**config.mk**
```make
export PLATFORM = ihp-sg13g2
export DESIGN_NAME = algo_2ru_err_log
export DESIGN_NICKNAME = d
export VERILOG_FILES = /design/src/rtl/algo_2ru_err_log_pkg.sv /design/src/rtl/algo_2ru_err_log_fifo.sv /design/src/rtl/algo_2ru_err_log.sv
export SDC_FILE = /design/constraint.sdc
export NUM_CORES = 1
export LEC_CHECK = 0
export BUFFER_PORTS_ARGS = -buffer_cell sg13g2_buf_2
export CORE_MARGIN = 35
export CORE_UTILIZATION = 47
export DETAILED_ROUTE_END_ITERATION = 16
export GPL_ROUTABILITY_DRIVEN = 1
export PLACE_DENSITY = 0.64
export SYNTH_ARGS = -nofsm -noshare
export SYNTH_HDL_FRONTEND = slang
export SYNTH_HIERARCHICAL = 1
export SYNTH_SLANG_ARGS = --single-unit
```
**constraint.sdc**
```tcl
create_clock -name clk -period 3.6 [get_ports clk]
set_input_delay 0.54 -clock clk [delete_from_list [all_inputs] [get_ports clk]]
set_output_delay 0.54 -clock clk [all_outputs]
set_load 0.02 [all_outputs]
```
**src/rtl/algo_2ru_err_log_pkg.sv**
```systemverilog
`default_nettype none
// ============================================================================
//  Module   : algo_err_pkg
//  Brief    : Shared types, sizes and helpers for the read-error log stage.
//  Revision : 1.0 - initial release
// ============================================================================
package algo_err_pkg;

   localparam int c_NUMRUPT = 2;
   localparam int c_BITPADR = 13;
   localparam int c_LOGDPTH = 8;
   localparam int c_BITLOG  = 3;
   localparam int c_CNTWDTH = 16;

   // Derived widths: port index, per-cycle increment, packed log entry
   localparam int c_PORTW   = (c_NUMRUPT > 1) ? $clog2(c_NUMRUPT) : 1;
   localparam int c_INCW    = $clog2(c_NUMRUPT + 1);
   localparam int c_ENTW    = c_PORTW + 1 + c_BITPADR;

   typedef struct packed {
      logic [c_PORTW-1:0]  port;
      logic                derr;
      logic [c_BITPADR-1:0] padr;
   } err_entry_t;

   // Add a small per-cycle increment, sticking at all-ones instead of wrapping
   function automatic logic [c_CNTWDTH-1:0] satAdd(
      input logic [c_CNTWDTH-1:0] base,
      input logic [c_INCW-1:0]    inc
   );
      logic [c_CNTWDTH:0] sum;
      sum = {1'b0, base} + {{(c_CNTWDTH + 1 - c_INCW){1'b0}}, inc};
      return sum[c_CNTWDTH] ? {c_CNTWDTH{1'b1}} : sum[c_CNTWDTH-1:0];
   endfunction

endpackage
`default_nettype wire

```
**src/rtl/algo_2ru_err_log_fifo.sv**
```systemverilog
`default_nettype none
// ============================================================================
//  Module   : infra_fifo_mw
//  Brief    : Multi-write, single-read FIFO. Pushes arrive already compacted
//             into the low slots; the writer guarantees they fit.
//  Revision : 1.0 - initial release
// ============================================================================
module infra_fifo_mw #(
   parameter int NUMW  = 2,
   parameter int DEPTH = 8,
   parameter int AW    = 3,
   parameter int DW    = 15
) (
   input  logic               clk,
   input  logic               rst,
   input  logic [NUMW-1:0]    pushVld,
   input  logic [NUMW*DW-1:0] pushData,
   input  logic               pop,
   output logic [DW-1:0]      head,
   output logic [AW:0]        level
);

   logic [DW-1:0] r_mem [DEPTH];
   logic [AW-1:0] r_wrPtr;
   logic [AW-1:0] r_rdPtr;
   logic [AW:0]   r_level;
   logic [AW:0]   w_nPush;
   logic          w_popEff;
   logic [AW-1:0] w_wrIdx [NUMW];

   // Count the pushes this cycle
   always_comb begin
      w_nPush = '0;
      for (int k = 0; k < NUMW; k++) begin
         if (pushVld[k]) w_nPush = w_nPush + (AW + 1)'(1);
      end
   end

   assign w_popEff = pop & (r_level != '0);

   // Slot k lands k entries past the write pointer, wrapping modulo DEPTH
   for (genvar k = 0; k < NUMW; k++) begin : g_wrIdx
      assign w_wrIdx[k] = r_wrPtr + AW'(k);
   end

   // Storage write; no reset needed since the head is qualified by level
   always_ff @(posedge clk) begin
      for (int k = 0; k < NUMW; k++) begin
         if (pushVld[k]) r_mem[w_wrIdx[k]] <= pushData[k*DW +: DW];
      end
   end

   // Pointer and occupancy update
   always_ff @(posedge clk or negedge rst) begin
      if (!rst) begin
         r_wrPtr <= '0;
         r_rdPtr <= '0;
         r_level <= '0;
      end else begin
         r_wrPtr <= r_wrPtr + w_nPush[AW-1:0];
         r_rdPtr <= r_rdPtr + AW'(w_popEff);
         r_level <= r_level + w_nPush - (AW + 1)'(w_popEff);
      end
   end

   assign head  = r_mem[r_rdPtr];
   assign level = r_level;

endmodule
`default_nettype wire

```
**src/rtl/algo_2ru_err_log.sv**
```systemverilog
`default_nettype none
// ============================================================================
//  Module   : algo_2ru_err_log
//  Brief    : Captures erroneous read responses into a small log FIFO and
//             keeps saturating error/drop statistics plus a level interrupt.
//  Revision : 1.0 - initial release
// ============================================================================
module algo_2ru_err_log
   import algo_err_pkg::*;
#(
   parameter int NUMRUPT = c_NUMRUPT,
   parameter int BITPADR = c_BITPADR,
   parameter int LOGDPTH = c_LOGDPTH,
   parameter int BITLOG  = c_BITLOG,
   parameter int CNTWDTH = c_CNTWDTH
) (
   input  logic                                        clk,
   input  logic                                        rst,
   input  logic                                        ready,
   input  logic [NUMRUPT-1:0]                          rd_vld,
   input  logic [NUMRUPT-1:0]                          rd_serr,
   input  logic [NUMRUPT-1:0]                          rd_derr,
   input  logic [NUMRUPT*BITPADR-1:0]                  rd_padr,
   output logic                                        log_vld,
   output logic [((NUMRUPT > 1) ? $clog2(NUMRUPT) : 1)-1:0] log_port,
   output logic                                        log_derr,
   output logic [BITPADR-1:0]                          log_padr,
   input  logic                                        log_pop,
   output logic [BITLOG:0]                             log_lvl,
   output logic [CNTWDTH-1:0]                          serr_cnt,
   output logic [CNTWDTH-1:0]                          derr_cnt,
   output logic [CNTWDTH-1:0]                          drop_cnt,
   output logic                                        ovfl,
   input  logic                                        cnt_clr,
   output logic                                        irq
);

   localparam int c_SPW = BITLOG + 1;

   logic [NUMRUPT-1:0]        w_evt;
   err_entry_t                w_entry [NUMRUPT];
   logic [NUMRUPT-1:0]        w_pushVld;
   logic [NUMRUPT*c_ENTW-1:0] w_pushData;
   logic [c_ENTW-1:0]         w_headVec;
   err_entry_t                w_head;
   logic [BITLOG:0]           w_lvl;
   logic [BITLOG:0]           w_space;
   logic [BITLOG:0]           w_lvlNext;
   logic                      w_headVld;
   logic                      w_popEff;
   logic                      w_ovflNext;
   logic [c_INCW-1:0]         w_nAcc;
   logic [c_INCW-1:0]         w_nDrop;
   logic [c_INCW-1:0]         w_nSerr;
   logic [c_INCW-1:0]         w_nDerr;
   logic [CNTWDTH-1:0]        r_serrCnt;
   logic [CNTWDTH-1:0]        r_derrCnt;
   logic [CNTWDTH-1:0]        r_dropCnt;
   logic                      r_ovfl;
   logic                      r_irq;

   // Per-port event qualification and entry formation; forward flag kept as-is
   for (genvar p = 0; p < NUMRUPT; p++) begin : g_evt
      assign w_evt[p]   = ready & rd_vld[p] & (rd_serr[p] | rd_derr[p]);
      assign w_entry[p] = '{port: c_PORTW'(p),
                            derr: rd_derr[p],
                            padr: rd_padr[p*BITPADR +: BITPADR]};
   end

   assign w_headVld = (w_lvl != '0);
   assign w_popEff  = log_pop & w_headVld;
   // A same-cycle pop frees its slot for this cycle's pushes
   assign w_space   = c_SPW'(LOGDPTH) - w_lvl + c_SPW'(w_popEff);

   // Compact events into low slots in port order; overflow beyond space drops
   always_comb begin
      w_pushVld  = '0;
      w_pushData = '0;
      w_nAcc     = '0;
      w_nDrop    = '0;
      w_nSerr    = '0;
      w_nDerr    = '0;
      for (int p = 0; p < NUMRUPT; p++) begin
         if (w_evt[p]) begin
            if (rd_derr[p]) w_nDerr = w_nDerr + c_INCW'(1);
            else            w_nSerr = w_nSerr + c_INCW'(1);
            if (c_SPW'(w_nAcc) < w_space) begin
               for (int k = 0; k < NUMRUPT; k++) begin
                  if (c_INCW'(k) == w_nAcc) begin
                     w_pushVld[k]                  = 1'b1;
                     w_pushData[k*c_ENTW +: c_ENTW] = w_entry[p];
                  end
               end
               w_nAcc = w_nAcc + c_INCW'(1);
            end else begin
               w_nDrop = w_nDrop + c_INCW'(1);
            end
         end
      end
   end

   infra_fifo_mw #(
      .NUMW  (NUMRUPT),
      .DEPTH (LOGDPTH),
      .AW    (BITLOG),
      .DW    (c_ENTW)
   ) u_fifo (
      .clk      (clk),
      .rst      (rst),
      .pushVld  (w_pushVld),
      .pushData (w_pushData),
      .pop      (w_popEff),
      .head     (w_headVec),
      .level    (w_lvl)
   );

   assign w_head     = w_headVec;
   assign w_lvlNext  = w_lvl + c_SPW'(w_nAcc) - c_SPW'(w_popEff);
   assign w_ovflNext = cnt_clr ? 1'b0 : (r_ovfl | (w_nDrop != '0));

   // Saturating statistics; clear takes priority over same-cycle events
   always_ff @(posedge clk or negedge rst) begin
      if (!rst) begin
         r_serrCnt <= '0;
         r_derrCnt <= '0;
         r_dropCnt <= '0;
      end else if (cnt_clr) begin
         r_serrCnt <= '0;
         r_derrCnt <= '0;
         r_dropCnt <= '0;
      end else begin
         r_serrCnt <= satAdd(r_serrCnt, w_nSerr);
         r_derrCnt <= satAdd(r_derrCnt, w_nDerr);
         r_dropCnt <= satAdd(r_dropCnt, w_nDrop);
      end
   end

   // Sticky overflow and registered interrupt built from next-state values
   always_ff @(posedge clk or negedge rst) begin
      if (!rst) begin
         r_ovfl <= 1'b0;
         r_irq  <= 1'b0;
      end else begin
         r_ovfl <= w_ovflNext;
         r_irq  <= (w_lvlNext != '0) | w_ovflNext;
      end
   end

   assign log_vld  = w_headVld;
   assign log_port = w_headVld ? w_head.port : '0;
   assign log_derr = w_headVld & w_head.derr;
   assign log_padr = w_headVld ? w_head.padr : '0;
   assign log_lvl  = w_lvl;
   assign serr_cnt = r_serrCnt;
   assign derr_cnt = r_derrCnt;
   assign drop_cnt = r_dropCnt;
   assign ovfl     = r_ovfl;
   assign irq      = r_irq;

endmodule
`default_nettype wire

```
; ---- Word level (Yosys, flattened, before mapping)
; Memory sizes are Yosys's and may differ from the RTL's.
; Index checks and enable logic that the tools add are counted.
[totals]
reg_bits = 60
ram_bits = 120
in_bits = 37
out_inout_bits = 70
word_cells = 87
memories = 1
[op_classes]
addsub = 17
order_cmp = 2
n_eq_ne = 1
mux = 43
bitwise_logic = 11
reduce_logical = 4
[mem_list]
columns = name, words, width, read_ports, rd_clocked_by_memory_dff, wr, line
row1 = u_fifo.r_mem, 8, 15, 1, 0, 2, algo_2ru_err_log_fifo.sv:23  ; logic [DW-1:0] r_mem [DEPTH];
[op_table]
columns = op, n
row1 = 16-bit two-way mux, 6
row2 = 30-bit two-way mux, 2
row3 = 16-bit by 2-bit adder with 17-bit output, 3
row4 = 15-bit two-way mux, 3
row5 = 2-bit two-way mux, 10
row6 = 1-bit two-way mux, 19
row7 = 14-bit two-way mux, 1
row8 = 13-bit two-way mux, 1
row9 = 2-bit by 1-bit adder with 2-bit output (second input constant), 4
row10 = 4-bit nonzero test, 2
row11 = 4-bit by 1-bit subtractor with 4-bit output, 2
row12 = 1-bit AND, 7
row13 = 4-bit by 1-bit adder with 4-bit output, 1
row14 = 4-bit by 2-bit adder with 4-bit output, 1
row15 = 4-bit adder, 1
row16 = 1-bit by 4-bit < comparator with 1-bit output (first input constant), 1
row17 = 2-bit by 4-bit < comparator with 1-bit output, 1
row18 = 4-bit two-way mux, 1
row19 = 1-bit OR, 4
row20 = 4-bit subtractor (first input constant), 1
row21 = 3-bit by 1-bit adder with 3-bit output, 1
row22 = 3-bit by 1-bit adder with 3-bit output (second input constant), 1
row23 = 3-bit adder, 1
row24 = 1-bit by 1-bit adder with 2-bit output (second input constant), 1
row25 = other kinds (3), 3

; ---- Depth between registers and ports, before layout
[logic_depth]
ltp_word = 15
ltp_mapped = 12
ltp_nobuf = 8

; ---- By module
; The synthesis kept the hierarchy.
[by_module_without_submodules]
columns = mod, instances, cells_each, area_each_um2, seq_area_each_um2
row1 = infra_fifo_mw, 1, 732, 13712.1, 6368.5
row2 = algo_2ru_err_log, 1, 385, 5696.6, 2449.4

; ---- Worst setup path after synthesis
; OpenSTA, ideal clock, no wires.
[synth_timing]
kind = input port to flip-flop
startpoint = in rd_vld[1]
endpoint = reg u_fifo.r_level[3] (netlist: u_fifo/level[3])
setup_ns = 0.122
arrival_time_ns = 2.071
required_ns = 3.478
path_slack_ns = 1.407
path_stages = 11
n_path_buf = 3
path_cell_list = and2_1 buf_4 nand4_1 nor3_2 buf_1 buf_2 a21oi_1 nor3_1 o21ai_1 xnor2_1 mux2_1
[synth_via]
elab_chain_len = 8
[synth_lines]
columns = item, line
row1 = "start, declared", algo_2ru_err_log.sv:20  ; input logic [NUMRUPT-1:0] rd_vld,
row2 = 1-bit AND (*) (2 in a row), algo_2ru_err_log.sv:64  ; assign w_evt[p] = ready & rd_vld[p] & (rd_serr[p] | rd_derr[p]);
row3 = 2-bit two-way mux (*), algo_2ru_err_log.sv:84  ; if (w_evt[p]) begin
row4 = 1-bit two-way mux, algo_2ru_err_log_fifo.sv:35  ; if (pushVld[k]) w_nPush = w_nPush + (AW + 1)'(1);
row5 = 1-bit by 1-bit adder with 2-bit output, algo_2ru_err_log_fifo.sv:35
row6 = 4-bit two-way mux (*), algo_2ru_err_log_fifo.sv:35
row7 = 4-bit adder (*), algo_2ru_err_log_fifo.sv:62  ; r_level <= r_level + w_nPush - (AW + 1)'(w_popEff);
row8 = 4-bit by 1-bit subtractor with 4-bit output (*), algo_2ru_err_log_fifo.sv:62
row9 = "end signal, assigned", algo_2ru_err_log_fifo.sv:62
row10 = "end, declared", algo_2ru_err_log_fifo.sv:26  ; logic [AW:0] r_level;
; Mark *: on every way between the ends. The rest lies on a longest branch, timed or not.

==> results.py <==
metrics = {
    "status": {
        "violations": "fanout limit",
        "outcome": "finished, violations left",
    },
    "timing": {
        "period_needed_ps": 2523,
        "relSlewSlack_pct": 69.46,
        "finalSetupTns_ps": 0,
        "tightestPinTransition_ps": 765.6,
        "fin_skew_ps": 9.614,
        "setup_viol": 0,
        "whs_ps": 286.8,
        "finalCritPeriodShare_pct": 70.08,
        "drv_slew": 0,
        "rsz0062_at_grt": "false",
        "drv_fanout": 1,
        "setup_slack_ps": 1077,
        "max_freq_ghz": 0.3964,
        "final_hold_viol_count": 0,
    },
    "min_path": {
        "min_to": "u_fifo/r_mem[5][10]",
        "hold_path_class": "reg2reg",
        "hold_path_depth": 2,
        "hp-start": "u_fifo/r_mem[5][10]",
    },
    "critical_path": {
        "reg2reg_depth": 10,
        "worstPathCellList": "buf_2 -> and2_1 -> nand4_1 -> nor3_2 -> buf_1 -> nand2_2 -> nor2b_1 -> nor2_2 -> buf_1 -> nand2_1 -> nand2_1",
        "cp_max_fo": 8,
        "crit_required_ps": 3840,
        "r2r_slack_ps": 1450,
        "critical-path-max-stage-delay_ps": 350,
        "critPathKind": "in2reg",
        "reg2reg_from": "u_fifo/level[0]",
        "worstReg2RegEnd": "u_fifo/r_mem[3][7]",
        "start_kind": "primary input",
        "arrival_ps": 2760,
        "slowest_stage": "nand4_1",
        "end_kind": "register",
    },
    "clock_network": {
        "postCtsSetupRepairBufs": 0,
        "cts_max_level": 5,
        "cts_hold_buf": 0,
        "clk_pin_slew_ps": 30,
        "numCtsBuffers": 49,
        "cts-root-buf": "buf_8",
        "cts_tree": "built",
        "cts_buffer_depth": 3,
        "cts_resized": 0,
        "cts.sinks": 180,
        "clk_latency_ps": 380,
    },
    "pwr": {
        "power_per_cell_area_nw_per_um2": 346.5,
        "power.switching_w": 0.001796,
        "p_leak_nw": 1289,
        "swShare_pct": 23.41,
        "clkPwrFrac_pct": 25.8,
        "ir_drop_mv": 7.508,
        "combPwrFrac_pct": 25.1,
        "p_int_w": 0.005875,
        "power_frac_seq_pct": 49.0,
    },
    "place": {
        "hpwl_um": 33410,
        "port_buffers": 106,
        "place_worst_setup_slack_ps": 752.9,
        "routabilityCongestion": 0.5557,
    },
    "job": {
        "maxCapViolCount": 0,
    },
    "final_layout": {
        "diodes": 0,
        "num-nets-final": 1419,
        "drive_above_1_share_pct": 13.29,
        "syn_to_final_growth_pct": 14.08,
        "fillCellCount": 2211,
    },
    "routing": {
        "wire_per_inst_um": 31.19,
        "drt_iter0_markers": 501,
        "first_pass_iters": 4,
        "vias_per_cell": 6.184,
        "route.detailed.drc": 0,
        "via_count": 8608,
        "ant_nets": 0,
        "routed_wl_um": 43420,
    },
    "logic_synthesis": {
        "ys_warn_count": 4,
        "synth-seq-cells": 180,
        "synthFlopType": "dfrbpq_1",
        "synth.cell_area_um2": 19410,
        "synth.avg_cell_area_um2": 17.38,
        "synth_cell_types": 40,
        "yosysSeqAreaShare_pct": 45.43,
        "synthCells": 1117,
    },
    "global_routing": {
        "gr-total-overflow": 0,
        "grt_max_degree": 17,
        "grt_pass1_vias": 8736,
        "antenna_found_initial": 0,
        "grt_pass1_wl_um": 64950,
        "groute.usage.overall_pct": 7.627,
    },
    "floorplan": {
        "start_util_pct": 47.72,
        "std_cell_rows": 53,
        "ioPinCount": 107,
        "fp.dieW_um": 273.2,
        "die_area_um2": 74650,
        "die_h_um": 273.2,
        "taps": 0,
        "core_area_um2": 40680,
    },
}
registers in the layout, indices dropped and copies added (netlist names), 3 cells and up:
name,cells
u_fifo/r_rdPtr,3
derr_cnt,16
u_fifo/r_wrPtr,3
u_fifo/level,4
u_fifo/r_mem,120
serr_cnt,16
drop_cnt,16
cell usage after synthesis (all sizes together), types with 3 or more instances:
cell type	n	area share, %
nor2	70	2.8
nand2b	14	0.77
and3	11	0.72
nor2b	60	2.8
a221oi	5	0.37
a22oi	46	2.6
xnor2	28	2.1
xor2	13	0.97
buf	105	6.9
or3	3	0.20
mux4	30	5.9
nand3	17	0.79
and2	57	2.7
or2	8	0.38
nand4	11	0.62
mux2	78	7.3
inv	30	0.84
dfrbpq	180	45
nor4	5	0.34
a21oi	122	5.8
nor3	32	1.6
and4	6	0.45
o21ai	54	2.5
nand2	128	4.9
layer usage:
metal | wire length (µm) | GRT usage [%] | vias to the layer above | share of wire, %
Metal1 | - | - | 4442 | -
Metal2 | 22370 | 18.43 | 3993 | 52
Metal3 | 20160 | 12.57 | 171 | 46
Metal4 | 891 | 0.08681 | 2 | 2.1
Metal5 | 3 | 0 | - | 0.0069
cell type report:
type | count | area [µm²] | area share, %
Multi-Input combinational cell | 801 | 9076 | 40.99
Sequential cell | 180 | 8818 | 39.82
Timing Repair Buffer | 200 | 1646 | 7.432
Clock buffer | 49 | 1504 | 6.793
Tie cell | 120 | 870.9 | 3.933
Inverter | 30 | 163.3 | 0.7375
Clock inverter | 12 | 65.32 | 0.2950
placed cells by master (no fill, tap or decap), types with 11 or more instances in the layout:
master / netlist / final
nor2_1: 59 / 59
buf_2: 25 / 107
o21ai_1: 54 / 54
xnor2_1: 28 / 28
mux2_1: 78 / 78
buf_16: 3 / 16
nand4_1: 11 / 11
xor2_1: 13 / 13
a22oi_1: 46 / 46
buf_1: 41 / 93
and2_1: 57 / 57
mux4_1: 30 / 30
a21oi_1: 120 / 120
inv_1: 30 / 42
nor3_1: 28 / 28
dfrbpq_1: 180 / 180
tiehi: 1 / 120
nor2b_1: 59 / 59
buf_8: 18 / 33
nand3_1: 17 / 17
nor2_2: 11 / 11
nand2_1: 124 / 124
power by group through the flow:
stage	logic [W]	registers, W	clock network [W]
global placement	0.00192	0.00378	0
CTS	0.00194	0.00377	0.00200
detailed placement	0.00194	0.00379	0
floorplan	0.00157	0.00368	0
global route	0.00209	0.00381	0.00209
finish	0.00193	0.00376	0.00198
worst max-delay path by stage:
stage | end | cells past startpoint | startpoint
final | u_fifo/r_mem[3][7] | 11 | ready
after global routing | u_fifo/r_mem[3][7] | 11 | ready
after CTS | log_padr[1] | 5 | u_fifo/r_rdPtr[2]
after detailed placement | u_fifo/r_mem[4][2] | 9 | ready
after global placement | u_fifo/r_mem[4][5] | 9 | ready
after floorplan | u_fifo/level[3] | 11 | rd_vld[1]
through the flow:
step                power (W)  cells  util (%)  area (µm²)
finish               0.007672   1392     54.44       22140
global route         0.007990   1392     54.44       22140
CTS                  0.007711   1392     54.44       22140
detailed placement   0.005725   1331     50.58       20570
global placement     0.005701   1331     50.58       20570
floorplan            0.005246   1236         -       20270
critical path, delay by kind of cell:
family	cells	cell delay, ps
buffers and inverters	3	540
AND/OR/NAND/NOR	8	1680
kinds of logic after synthesis:
| kind of cell | count (synthesis) | synth area share, % |
|---|---|---|
| xor gates and xnor gates | 41 | 3.066 |
| other | 1 | 0.03739 |
| muxes | 108 | 13.18 |
| buffers and inverters | 135 | 7.778 |
| and+or+nand+nor | 423 | 19.15 |
| DFF | 180 | 45.43 |
| AOI/OAI and AO/OA | 229 | 11.36 |
Power figures use the tool's default switching activity.
